## config.mk

```make
export PLATFORM = ihp-sg13g2
export DESIGN_NAME = noc_credit_ingress_buffer
export DESIGN_NICKNAME = d
export VERILOG_FILES = /design/src/rtl/noc_credit_ingress_buffer.sv
export SDC_FILE = /design/constraint.sdc
export NUM_CORES = 1
export LEC_CHECK = 0
export ABC_CLOCK_PERIOD_IN_PS = 1250
export BUFFER_PORTS_ARGS = -buffer_cell sg13g2_buf_2
export CAP_MARGIN = 20
export CORE_MARGIN = 20
export CORE_UTILIZATION = 40
export CTS_CLUSTER_DIAMETER = 50
export DETAILED_ROUTE_END_ITERATION = 7
export GPL_ROUTABILITY_DRIVEN = 0
export GPL_TIMING_DRIVEN = 1
export HOLD_SLACK_MARGIN = 0.15
export PLACE_DENSITY_LB_ADDON = 0.1
export SKIP_LAST_GASP = 1
export SYNTH_ARGS = -nofsm -noshare
export SYNTH_HDL_FRONTEND = slang
export SYNTH_SLANG_ARGS = --single-unit
```

## constraint.sdc

```tcl
create_clock -name clk -period 1.25 [get_ports clk]
set_input_delay 0.125 -clock clk [delete_from_list [all_inputs] [get_ports clk]]
set_output_delay 0.125 -clock clk [all_outputs]
set_load 0.01 [all_outputs]
```

## src/rtl/noc_credit_ingress_buffer.sv

```systemverilog
// Credit-return ingress FIFO for the receiving end of a credit-based NoC link.
// Optional overflow monitor enabled by defining NOC_CREDIT_OVF_CHECK_EN.
module noc_credit_ingress_buffer #(
    parameter int FLIT_WIDTH = 64,
    parameter int DEPTH      = 2,
    parameter int CNT_W      = 32
) (
    input  logic                         clk,
    input  logic                         reset_n,
    input  logic [FLIT_WIDTH-1:0]        flit_in,
    input  logic                         valid_in,
    output logic [FLIT_WIDTH-1:0]        flit_out,
    output logic                         valid_out,
    input  logic                         ready_in,
    output logic                         credit_out,
    output logic [$clog2(DEPTH+1)-1:0]   occupancy,
    output logic [$clog2(DEPTH+1)-1:0]   peak_occupancy,
    output logic [CNT_W-1:0]             flits_in_count,
    output logic [CNT_W-1:0]             flits_out_count,
    output logic                         overflow,
    output logic [CNT_W-1:0]             drop_count
);

    localparam int OCC_W = $clog2(DEPTH + 1);
    localparam int PTR_W = (DEPTH > 1) ? $clog2(DEPTH) : 1;

    // Pointers wrap at DEPTH-1 so non-power-of-two depths stay legal.
    function automatic logic [PTR_W-1:0] next_ptr(input logic [PTR_W-1:0] ptr);
        return (ptr == PTR_W'(DEPTH - 1)) ? '0 : ptr + PTR_W'(1);
    endfunction

    logic [FLIT_WIDTH-1:0] mem_r [DEPTH];
    logic [PTR_W-1:0]      wr_ptr_r;
    logic [PTR_W-1:0]      rd_ptr_r;
    logic [OCC_W-1:0]      occ_r;
    logic [OCC_W-1:0]      peak_r;
    logic [OCC_W-1:0]      occ_nxt_s;
    logic                  valid_r;
    logic                  credit_r;
    logic [CNT_W-1:0]      in_cnt_r;
    logic [CNT_W-1:0]      out_cnt_r;
    logic                  full_s;
    logic                  pop_s;
    logic                  push_s;

    // Handshake decode and next occupancy.
    always_comb begin
        full_s = (occ_r == OCC_W'(DEPTH));
        pop_s  = valid_r & ready_in;
        push_s = valid_in & (~full_s | pop_s);
        case ({push_s, pop_s})
            2'b10:   occ_nxt_s = occ_r + OCC_W'(1);
            2'b01:   occ_nxt_s = occ_r - OCC_W'(1);
            default: occ_nxt_s = occ_r;
        endcase
    end

    // FIFO storage, pointers, status, credit and counters.
    always_ff @(posedge clk) begin
        if (!reset_n) begin
            for (int i = 0; i < DEPTH; i++) begin
                mem_r[i] <= '0;
            end
            wr_ptr_r  <= '0;
            rd_ptr_r  <= '0;
            occ_r     <= '0;
            peak_r    <= '0;
            valid_r   <= 1'b0;
            credit_r  <= 1'b0;
            in_cnt_r  <= '0;
            out_cnt_r <= '0;
        end else begin
            if (push_s) begin
                mem_r[wr_ptr_r] <= flit_in;
                wr_ptr_r        <= next_ptr(wr_ptr_r);
                in_cnt_r        <= in_cnt_r + CNT_W'(1);
            end
            if (pop_s) begin
                rd_ptr_r  <= next_ptr(rd_ptr_r);
                out_cnt_r <= out_cnt_r + CNT_W'(1);
            end
            if (occ_nxt_s > peak_r) begin
                peak_r <= occ_nxt_s;
            end
            occ_r    <= occ_nxt_s;
            valid_r  <= (occ_nxt_s != '0);
            credit_r <= pop_s;
        end
    end

    assign flit_out        = mem_r[rd_ptr_r];
    assign valid_out       = valid_r;
    assign credit_out      = credit_r;
    assign occupancy       = occ_r;
    assign peak_occupancy  = peak_r;
    assign flits_in_count  = in_cnt_r;
    assign flits_out_count = out_cnt_r;

`ifdef NOC_CREDIT_OVF_CHECK_EN
    logic             drop_s;
    logic             overflow_r;
    logic [CNT_W-1:0] drop_cnt_r;

    assign drop_s = valid_in & full_s & ~pop_s;

    // Sticky overflow flag and drop counter; the dropped flit never reaches storage.
    always_ff @(posedge clk) begin
        if (!reset_n) begin
            overflow_r <= 1'b0;
            drop_cnt_r <= '0;
        end else if (drop_s) begin
            overflow_r <= 1'b1;
            drop_cnt_r <= drop_cnt_r + CNT_W'(1);
        end
    end

`ifndef SYNTHESIS
    // Flag every upstream credit-contract violation during simulation.
    always_ff @(posedge clk) begin
        if (reset_n && drop_s) begin
            $error("noc_credit_ingress_buffer: flit dropped, push while full");
        end
    end
`endif

    assign overflow   = overflow_r;
    assign drop_count = drop_cnt_r;
`else
    assign overflow   = 1'b0;
    assign drop_count = '0;
`endif

endmodule

```

==> results.md, run 1 <==
- Status: complete, but fails checks
- Failing checks: negative setup slack
- Final worst slack: -0.02449 ns
- YS warnings: 1
- Die span in x: 248.7 µm
- Top-count cell post-synth: dfrbpq_1
- Min Tclk post-route: 1.274 ns
- Hold WC Path Type: input pin to flop
- # port buffers: 201
- Final hold vios: 0
- Worst Skew: 0.007142 ns
- HPWL Detailed: 29.20 mm
- Flop pwr share: 0.477
- #FFs+latches synth: 201
- Top FF cell, synth: dfrbpq_1
- Syn_area_per_cell: 17.68 µm²
- Final std cells w/o fill: 1627
- Cell row count: 54
- Initial core utilization: 0.4096
- Placement Setup Slack: -0.04650 ns
- Fin Setup TNS: -0.1166 ns
- Largest family of logic cells by synthesized area: simple AND/OR/NAND/NOR gates
- Slew HR: 0.9139
- Synth area leader: dfrbpq_1
- Clock insertion delay at the later pin of the skew report: 0.30 ns
- P_sw: 3720 µW
- Critical Path AT: 1.45 ns
- Clk sink count: 201
- Crit path capture type: flop
- XOR/XNOR Fraction of Synth Area: 0.04583
- Routed Wire Length: 37.94 mm
- Fin nets: 1667
- Largest net degree at the start of global routing: 9
- Clk network pwr share: 0.406
- Clock Pin Slew Worst Setup and Hold Paths: 0.02 ns
- Synth area leaders: dfrbpq_1, o21ai_1, mux2_1
- Count of different cell masters after synthesis: 34
- Share of cells above drive strength 1: 0.2157
- DR iter-0 viols: 278
- ANT cells: 0
- Fin crit share: 1.020
- Leakage power total: 1.250 µW
- Placed instance count: 1469
- Die Y-Extent: 248.7 µm
- Drt wl/cell: 23.32 µm
- Max-fanout violation count: 0
- Peak VDD IR: 0.01686 V
- GRT Total Usage: 0.08062
- Post-route core utilization: 0.5946
- Cells after synthesis: 985
- Clock root cell: buf_8
- Switch share: 0.1844
- Grt ovf: 0
- Num CTS Buffers: 43
- Residual DRC: 0
- Vias: 7977
- DRT Pass-1 Iters: 4
- Max clock buf depth: 3
- Post-DR vias/cell: 4.903
- Sequential area share after synthesis: 0.5653
- Share of the synthesized area in the top cell type: 0.5653
- Slew Limit Fails: 0
- Core box area: 42520 µm²
- WP data required: 1.42 ns
- Die ar.: 61840 µm²
- Post-DRT Antenna Nets: 0
- Tap cells: 0
- Commonest cells post-synth: dfrbpq_1, o21ai_1, nand3_1, nand2_1, inv_1
- Critical path type: flop to flop
- Worst slew pin tran: 0.2159 ns
- Compound-cell area share of the yosys netlist: 0.08302
- Crit-path max FO: 8
- Antenna violations before repair: 0
- Combinational power share: 0.117
- Vias in the first global route: 8743
- H-Tree Depth: 3
- # setup viols final: 8
- Max Fclk: 784.6 MHz
- Simple-Gate Fraction of Synth Area: 0.1638
- Area Overhead vs Synth: 45.16%
- Pwr dens: 797.7 nW/µm²
- Top Ports: 235
- Startpoint Class: flop
- RSZ-0062 raised after global routing: yes
- Area of the mapped netlist: 17420 µm²
- First-pass GRT wire length: 58.78 mm
- Maxcap violations: 0
- Mux cell area share after synthesis: 0.06979
- Pint: 16450 µW
- CTS tree: built
flip-flops by register name, indices dropped and copies added (netlist names), named ones only:
| name | flops |
|---|---|
| flits_out_count | 32 |
| credit_out | 1 |
| wr_ptr_r | 1 |
| rd_ptr_r | 1 |
| flits_in_count | 32 |
| peak_occupancy | 2 |
| valid_out | 1 |
| occupancy | 2 |
| mem_r | 128 |
placed cells by master (no fill, tap or decap), types with 3 or more instances in the layout:
cell	synthesis	layout
buf_2	29	231
a21oi_2	2	3
buf_4	1	21
nor2_1	63	63
inv_2	0	5
buf_16	0	42
nor3_1	5	5
o21ai_1	140	140
buf_1	70	108
a21oi_1	12	11
inv_4	0	4
mux2_1	67	67
and3_1	6	6
xnor2_1	25	25
and2_1	12	12
nor4_2	4	8
dlygate4sd3_1	0	66
and4_1	3	3
buf_8	1	27
nand3_1	91	91
nand4_1	24	24
or3_1	8	8
dfrbpq_2	0	5
tielo	1	33
tiehi	1	201
xor2_1	30	30
inv_1	80	87
nand2_1	88	86
dfrbpq_1	201	196
metal layers:
| layer | wire (µm) | vias to the layer above | share of wire | global-route usage |
|---|---|---|---|---|
| Metal5 | 0 | - | 0 | 0 |
| Metal2 | 20810 | 3462 | 0.55 | 0.1951 |
| Metal4 | 251 | 0 | 0.0066 | 0 |
| Metal1 | - | 4460 | - | - |
| Metal3 | 16880 | 55 | 0.44 | 0.1337 |
worst max-delay path, stage by stage, from the launching register on:
cell,delay [ns]
dfrbpq_2,0.19
buf_8,0.07
nand4_1,0.17
nor4_2,0.22
nand3_1,0.15
buf_4,0.13
buf_8,0.08
o21ai_1,0.08
a21oi_1,0.07
path summary, 6_finish.rpt:
kind,endpoint,from,depth (start not counted),slack (ns)
setup reg to reg,flits_in_count[20],flits_in_count[0],8,-0.02
hold / removal,credit_out,ready_in,4,0.16
hold reg to reg,mem_r[0][48],mem_r[0][48],2,0.28
setup / recovery,flits_in_count[20],flits_in_count[0],8,-0.02
per-stage QoR:
step | hold WS (ns) | instance area (µm²) | total power [µW]
3_5_place_dp | 0.2756 | 21460 | 11860
5_1_grt | 0.1529 | 25280 | 20800
4_1_cts | 0.1615 | 25000 | 20230
2_1_floorplan | 0.2490 | 19100 | 10920
6_report | 0.1559 | 25280 | 20170
3_3_place_gp | 0.2703 | 21460 | 11840
power groups by stage:
| stage | Combinational [µW] | Clock (µW) | Sequential, µW |
|---|---|---|---|
| after detailed placement | 2160 | 0 | 9690 |
| after global placement | 2160 | 0 | 9680 |
| after floorplan | 1260 | 0 | 9660 |
| after global routing | 2600 | 8530 | 9670 |
| final | 2350 | 8190 | 9630 |
| after CTS | 2330 | 8270 | 9620 |
kinds of logic (layout without fill, tap and decap cells):
logic type	Yosys count	count (layout)
and+or+nand+nor	322	322
DFF	201	201
buffers and inverters	181	591
AOI/OAI and AO/OA	157	157
muxes	67	67
xor gates and xnor gates	55	55
other	2	234
final cells by class:
class	instances	area, µm²
fillers	2262	17240
flip-flops and latches	201	9856
multi-input cells	601	6372
repair buffers	438	4545
clock buffers	57	2259
tie cells	234	1698
inverters	80	435.5
clock inverters	16	117.9
repair_timing:
action / 4_1_cts / 5_1_grt
setup endpoints to repair: 58 / 192
pin swaps: 7 / 30
gates resized for setup: 13 / 35
hold buffers: 66 / 0
endpoints found under the hold margin: 134 / 0
setup buffers: 5 / 14
(Power assumes the default switching activity.)
==> run 2, diff against run 1 <==
--- a/config.mk
+++ b/config.mk
@@ -10,12 +10,14 @@
 export CAP_MARGIN = 20
 export CORE_MARGIN = 20
 export CORE_UTILIZATION = 40
+export CTS_BUF_LIST = sg13g2_buf_2 sg13g2_buf_4 sg13g2_buf_8
 export CTS_CLUSTER_DIAMETER = 50
 export DETAILED_ROUTE_END_ITERATION = 7
 export GPL_ROUTABILITY_DRIVEN = 0
 export GPL_TIMING_DRIVEN = 1
 export HOLD_SLACK_MARGIN = 0.15
 export PLACE_DENSITY_LB_ADDON = 0.1
+export RECOVER_POWER = 100
 export SKIP_LAST_GASP = 1
 export SYNTH_ARGS = -nofsm -noshare
 export SYNTH_HDL_FRONTEND = slang
==> run 2 against run 1 <==
The flow still finishes with violations (negative setup slack). Highest routed layer unchanged. Clock-buffer cell count decreased by 2. Critical path depth shrank 2. Final cell count rose by 0.43%. Die area stayed put.
==> results.md, run 2 (synthesis results as in run 1) <==
- Placed instance count: 1469
- Antenna violations before repair: 0
- Post-DRT Antenna Nets: 0
- CTS tree: built
- Maxcap violations: 0
- Num CTS Buffers: 43
- ANT cells: 0
- Slew Limit Fails: 0
- R2R depth: 6
- Routed Wire Length: 37.79 mm
- Fin Setup TNS: -0.07869 ns
- Drt wl/cell: 23.12 µm
- DR WL Metal4: 456 µm
- Post-DR vias/cell: 4.900
- Crit path capture type: flop
- RSZ-0062 raised after global routing: yes
- Leakage power total: 1.277 µW
- Die ar.: 61840 µm²
- Critical path type: flop to flop
- DRT Pass-1 Iters: 4
- Clk sink count: 201
- Core box area: 42520 µm²
- Worst slew pin tran: 0.2974 ns
- Hold WC Path Type: input pin to flop
- Crit path buffers/inverters: 1
- Tap cells: 0
- Hold Startpoint: ready_in
- Metal3 wire len: 16.86 mm
- Commonest non-fill, non-tap cell in the layout: tiehi
- Placement Setup Slack: -0.04650 ns
- Slew HR: 0.8814
- Largest Register: mem_r
- Max clock buf depth: 3
- H-Tree Depth: 3
- Critical Path AT: 1.43 ns
- Final worst slack: -0.02650 ns
- # setup viols final: 8
- Die Y-Extent: 248.7 µm
- Crit-path max FO: 4
- Fin area: 24230 µm²
- Max Fclk: 783.4 MHz
- Wl on Metal2: 20.47 mm
- CP Cell Sequence: nand4_1, buf_1, or3_1, or4_1, or3_1, a21oi_1
- Final hold vios: 0
- Vias in the first global route: 8679
- Fin nets: 1674
- Initial core utilization: 0.4096
- Number of flip-flops in the largest register: 128
- Stages on the worst setup path: 6
- Grt ovf: 0
- Vias: 8007
- Largest net degree at the start of global routing: 9
- Status: complete, but fails checks
- DR iter-0 viols: 279
- HPWL Detailed: 29.20 mm
- Area Overhead vs Synth: 39.08%
- Top Ports: 235
- Startpoint Class: flop
- Fin crit share: 1.021
- Cell row count: 54
- Cell Area, Placed: 21460 µm²
- CP dominant cell by count: or3_1
- Critical R2R Launch: flits_out_count[0]
- Failing checks: negative setup slack
- Most frequent cells in the layout: tiehi, dfrbpq_1, buf_1
- Worst Hold Depth: 4
- GRT Total Usage: 0.08029
- Clock root cell: buf_8
- CP startpoint: flits_out_count[0]
- Crit-path leading delay family: simple AND/OR/NAND/NOR gates
- Critical path's slowest cell: or4_1
- Worst Skew: 0.009889 ns
- Residual DRC: 0
- Min Tclk post-route: 1.277 ns
- Clock Pin Slew Worst Setup and Hold Paths: 0.03 ns
- Max-fanout violation count: 0
- Clock insertion delay at the later pin of the skew report: 0.28 ns
- WP data required: 1.41 ns
- Die span in x: 248.7 µm
- Share of cells above drive strength 1: 0.1701
- Critical Path Max Stage Delay: 0.28 ns
- Pwr dens: 711.9 nW/µm²
- First-pass GRT wire length: 58.48 mm
- Final std cells w/o fill: 1634
- # port buffers: 201
- Peak VDD IR: 0.02491 V
==> run 2: cell types whose count changed in the layout (fill, tap and decap cells not counted), moves of 2 or more <==
| cell | before | now |
|---|---|---|
| buf_16 | 42 | 0 |
| buf_1 | 108 | 186 |
| buf_4 | 21 | 18 |
| buf_8 | 27 | 65 |
| inv_8 | 0 | 2 |
| buf_2 | 231 | 165 |
==> run 2: tightest hold or removal path: cells and delay by family <==
kind	cells	cell delay, ns
xor+xnor	1	0.08
simple gates	2	0.15
buf+inv	1	0.07
==> run 2: stage by stage <==
stage	utilization	power, µW	hold WS, ns
floorplan	-	10920	0.2490
global route	0.5697	17880	0.1738
global placement	0.5046	11840	0.2703
detailed placement	0.5046	11860	0.2756
CTS	0.5662	17350	0.1583
finish	0.5697	17250	0.1727
==> run 2: layout make-up <==
class / count / area, µm²
clock buffer: 55 / 1297
clock inverter: 18 / 154.2
fill: 2366 / 18300
inverter: 80 / 435.5
multi-input combinational: 601 / 6363
sequential: 201 / 9856
tie: 234 / 1698
timing repair buffer: 445 / 4422
==> run 2: worst paths after layout <==
check	end	slack, ns
setup / recovery	flits_out_count[27]	-0.03
hold / removal	flits_out_count[0]	0.17
setup reg to reg	flits_out_count[27]	-0.03
hold reg to reg	mem_r[0][59]	0.28
==> run 2: report_power, final <==
group	internal (µW)	switching, µW
Sequential	9430	176
Clock	3330	2000
Combinational	1170	1150
Total	13900	3320
==> run 2: what timing repair did <==
action	in CTS	in global routing
pin swaps	8	24
setup buffers	5	21
gates resized for setup	13	35
hold buffers	66	0
hold endpoints to repair	132	0
setup endpoints to repair	46	187
==> run 2: layer usage <==
metal | up-vias | share of wire | GRT usage
Metal1 | 4476 | - | -
Metal2 | 3468 | 0.54 | 0.1934
Metal3 | 63 | 0.45 | 0.1339
Metal4 | 0 | 0.012 | 0
Metal5 | - | 0 | 0
==> run 3, diff against run 2 <==
--- a/config.mk
+++ b/config.mk
@@ -5,7 +5,7 @@
 export SDC_FILE = /design/constraint.sdc
 export NUM_CORES = 1
 export LEC_CHECK = 0
-export ABC_CLOCK_PERIOD_IN_PS = 1250
+export ABC_CLOCK_PERIOD_IN_PS = 1400
 export BUFFER_PORTS_ARGS = -buffer_cell sg13g2_buf_2
 export CAP_MARGIN = 20
 export CORE_MARGIN = 20
==> constraint.sdc (replaced) <==
create_clock -name clk -period 1.4 [get_ports clk]
set_input_delay 0.14 -clock clk [delete_from_list [all_inputs] [get_ports clk]]
set_output_delay 0.14 -clock clk [all_outputs]
set_load 0.01 [all_outputs]
==> run 3 against run 2 <==
The run now ends clean. Via count is 2.2% lower. Register-to-register slack improved by 0.13 ns. Clock-buffer cell count increased by 1. Sequential share of layout area rose by 0.87 points. First-iteration DRC count grew 9.0%. Global-route usage down 0.13 points. Final cell count decreased by 2.9%. Final area shrank 2.2%. Setup slack improved by 0.13 ns.
==> results.md, run 3 (synthesis results as in run 1) <==
- Status: complete, no violations
- Wl on Metal2: 20.48 mm
- CTS tree: built
- DR WL Metal4: 146 µm
- P_sw: 2975 µW
- Leakage power total: 1.309 µW
- Fin Setup TNS: 0 ns
- Share of cells above drive strength 1: 0.1810
- GRT Total Usage: 0.07895
- Most frequent cells in the layout: dfrbpq_1, tiehi, buf_2
- Fin nets: 1627
- # setup viols final: 0
- Register Area: 9847 µm²
- Clk sink count: 201
- # port buffers: 201
- Fin crit share: 0.9251
- Residual DRC: 0
- Clock insertion delay at the later pin of the skew report: 0.28 ns
- Largest net degree at the start of global routing: 9
- Switch share: 0.1933
- Clock root cell: buf_8
- Flop pwr share: 0.557
- Initial core utilization: 0.4096
- Cell row count: 54
- Critical path's slowest cell: or3_2
- Max-fanout violation count: 0
- Area Overhead vs Synth: 36.06%
- Grt ovf: 0
- H-Tree Depth: 3
- Number of flip-flops in the largest register: 128
- Vias in the first global route: 8357
- RSZ-0062 raised after global routing: yes
- Die Y-Extent: 248.7 µm
- Largest Register: mem_r
- Maxcap violations: 0
- Core box area: 42520 µm²
- Slew HR: 0.8772
- Min Tclk post-route: 1.295 ns
- Antenna violations before repair: 0
- Crit-path max FO: 7
- HPWL Detailed: 29.12 mm
- Hold WC Path Type: input pin to flop
- WP data required: 1.57 ns
- Max Fclk: 772.1 MHz
- CP Cell Sequence: nand3_1, or3_2, buf_1, nor4_1, xnor2_1, nor2_1
- Top Ports: 235
- Power Total: 15390 µW
- Clk network pwr share: 0.314
- Startpoint Class: flop
- Worst slew pin tran: 0.3079 ns
- Die span in x: 248.7 µm
- Worst-case hold slack: 0.2173 ns
- ANT cells: 0
- DR iter-0 viols: 304
- Critical Path AT: 1.46 ns
- Worst Skew: 0.01153 ns
- Num CTS Buffers: 46
- First-pass GRT wire length: 57.02 mm
- Pwr dens: 649.4 nW/µm²
- Routed Wire Length: 37.59 mm
- Slew Limit Fails: 0
- Die ar.: 61840 µm²
- Post-DR vias/cell: 4.939
- Critical Path Max Stage Delay: 0.26 ns
- Critical path type: flop to flop
- Final worst slack: 0.1049 ns
- Clock Pin Slew Worst Setup and Hold Paths: 0.03 ns
- Tap cells: 0
- Metal3 wire len: 16.96 mm
- Post-DRT Antenna Nets: 0
- Multi-input logic area: 6318 µm²
- Combinational power share: 0.129
- Peak VDD IR: 0.009579 V
- Vias: 7834
- Final hold vios: 0
- DRT Pass-1 Iters: 4
- Placement Setup Slack: 0.01719 ns
- Drt wl/cell: 23.70 µm
- Crit path capture type: flop
- Pint: 12410 µW
- Max clock buf depth: 3
- Fillers: 2361
==> run 3: changes by cell type in the layout (fill, tap and decap cells not counted), moves of 3 or more <==
cell	before	now
buf_1	186	124
buf_2	165	194
buf_4	18	8
inv_2	5	12
buf_8	65	60
dfrbpq_1	196	201
dfrbpq_2	5	0
nor4_1	2	6
nor4_2	8	4
inv_1	87	84
==> run 3: critical path: cells and delay by family, from the launching register on <==
family,cells,cell delay (ns)
flops,1,0.23
simple gates,4,0.68
buf+inv,1,0.14
xor+xnor,1,0.14
==> run 3: worst paths after layout <==
check / start / endpoint / cells after the start / slack (ns)
worst min register to register: mem_r[0][41] / mem_r[0][41] / 2 / 0.28
worst max register to register: flits_out_count[5] / flits_out_count[22] / 6 / 0.10
worst min-delay path: ready_in / flits_out_count[0] / 4 / 0.22
worst max-delay path: flits_out_count[5] / flits_out_count[22] / 6 / 0.10
==> run 3: area by class of cell <==
type / count / area share
inverters: 80 / 0.01837
clock inverters: 19 / 0.006278
multi-input cells: 601 / 0.2666
repair buffers: 395 / 0.1659
flip-flops and latches: 201 / 0.4155
clock buffers: 56 / 0.05573
tie cells: 234 / 0.07166
==> run 3: repair_timing <==
action	in CTS	in global routing
hold buffers	65	0
pin swaps	0	8
gates resized for setup	1	20
endpoints found under the hold margin	129	0
setup buffers	0	6
endpoints found under the setup margin	1	68
==> run 3: metrics by stage <==
| step | cell area (µm²) | std cells | utilization |
|---|---|---|---|
| global route | 23700 | 1586 | 0.5573 |
| CTS | 23650 | 1580 | 0.5561 |
| global placement | 21110 | 1440 | 0.4965 |
| detailed placement | 21110 | 1440 | 0.4965 |
| floorplan | 19100 | 1217 | - |
| finish | 23700 | 1586 | 0.5573 |
==> run 3: power by group through the flow <==
stage	Sequential, µW	Clock (µW)	Combinational, µW
after floorplan	8630	0	1120
after global placement	8640	0	1860
after detailed placement	8650	0	1870
after CTS	8580	4910	1990
after global routing	8610	5160	2200
final	8580	4830	1980
==> run 3: routing by layer <==
metal,part of all wire,up-vias,track usage
Metal4,0.0039,6,0
Metal3,0.45,41,0.1279
Metal1,-,4374,-
Metal2,0.54,3413,0.1950
Metal5,0.00035,-,0
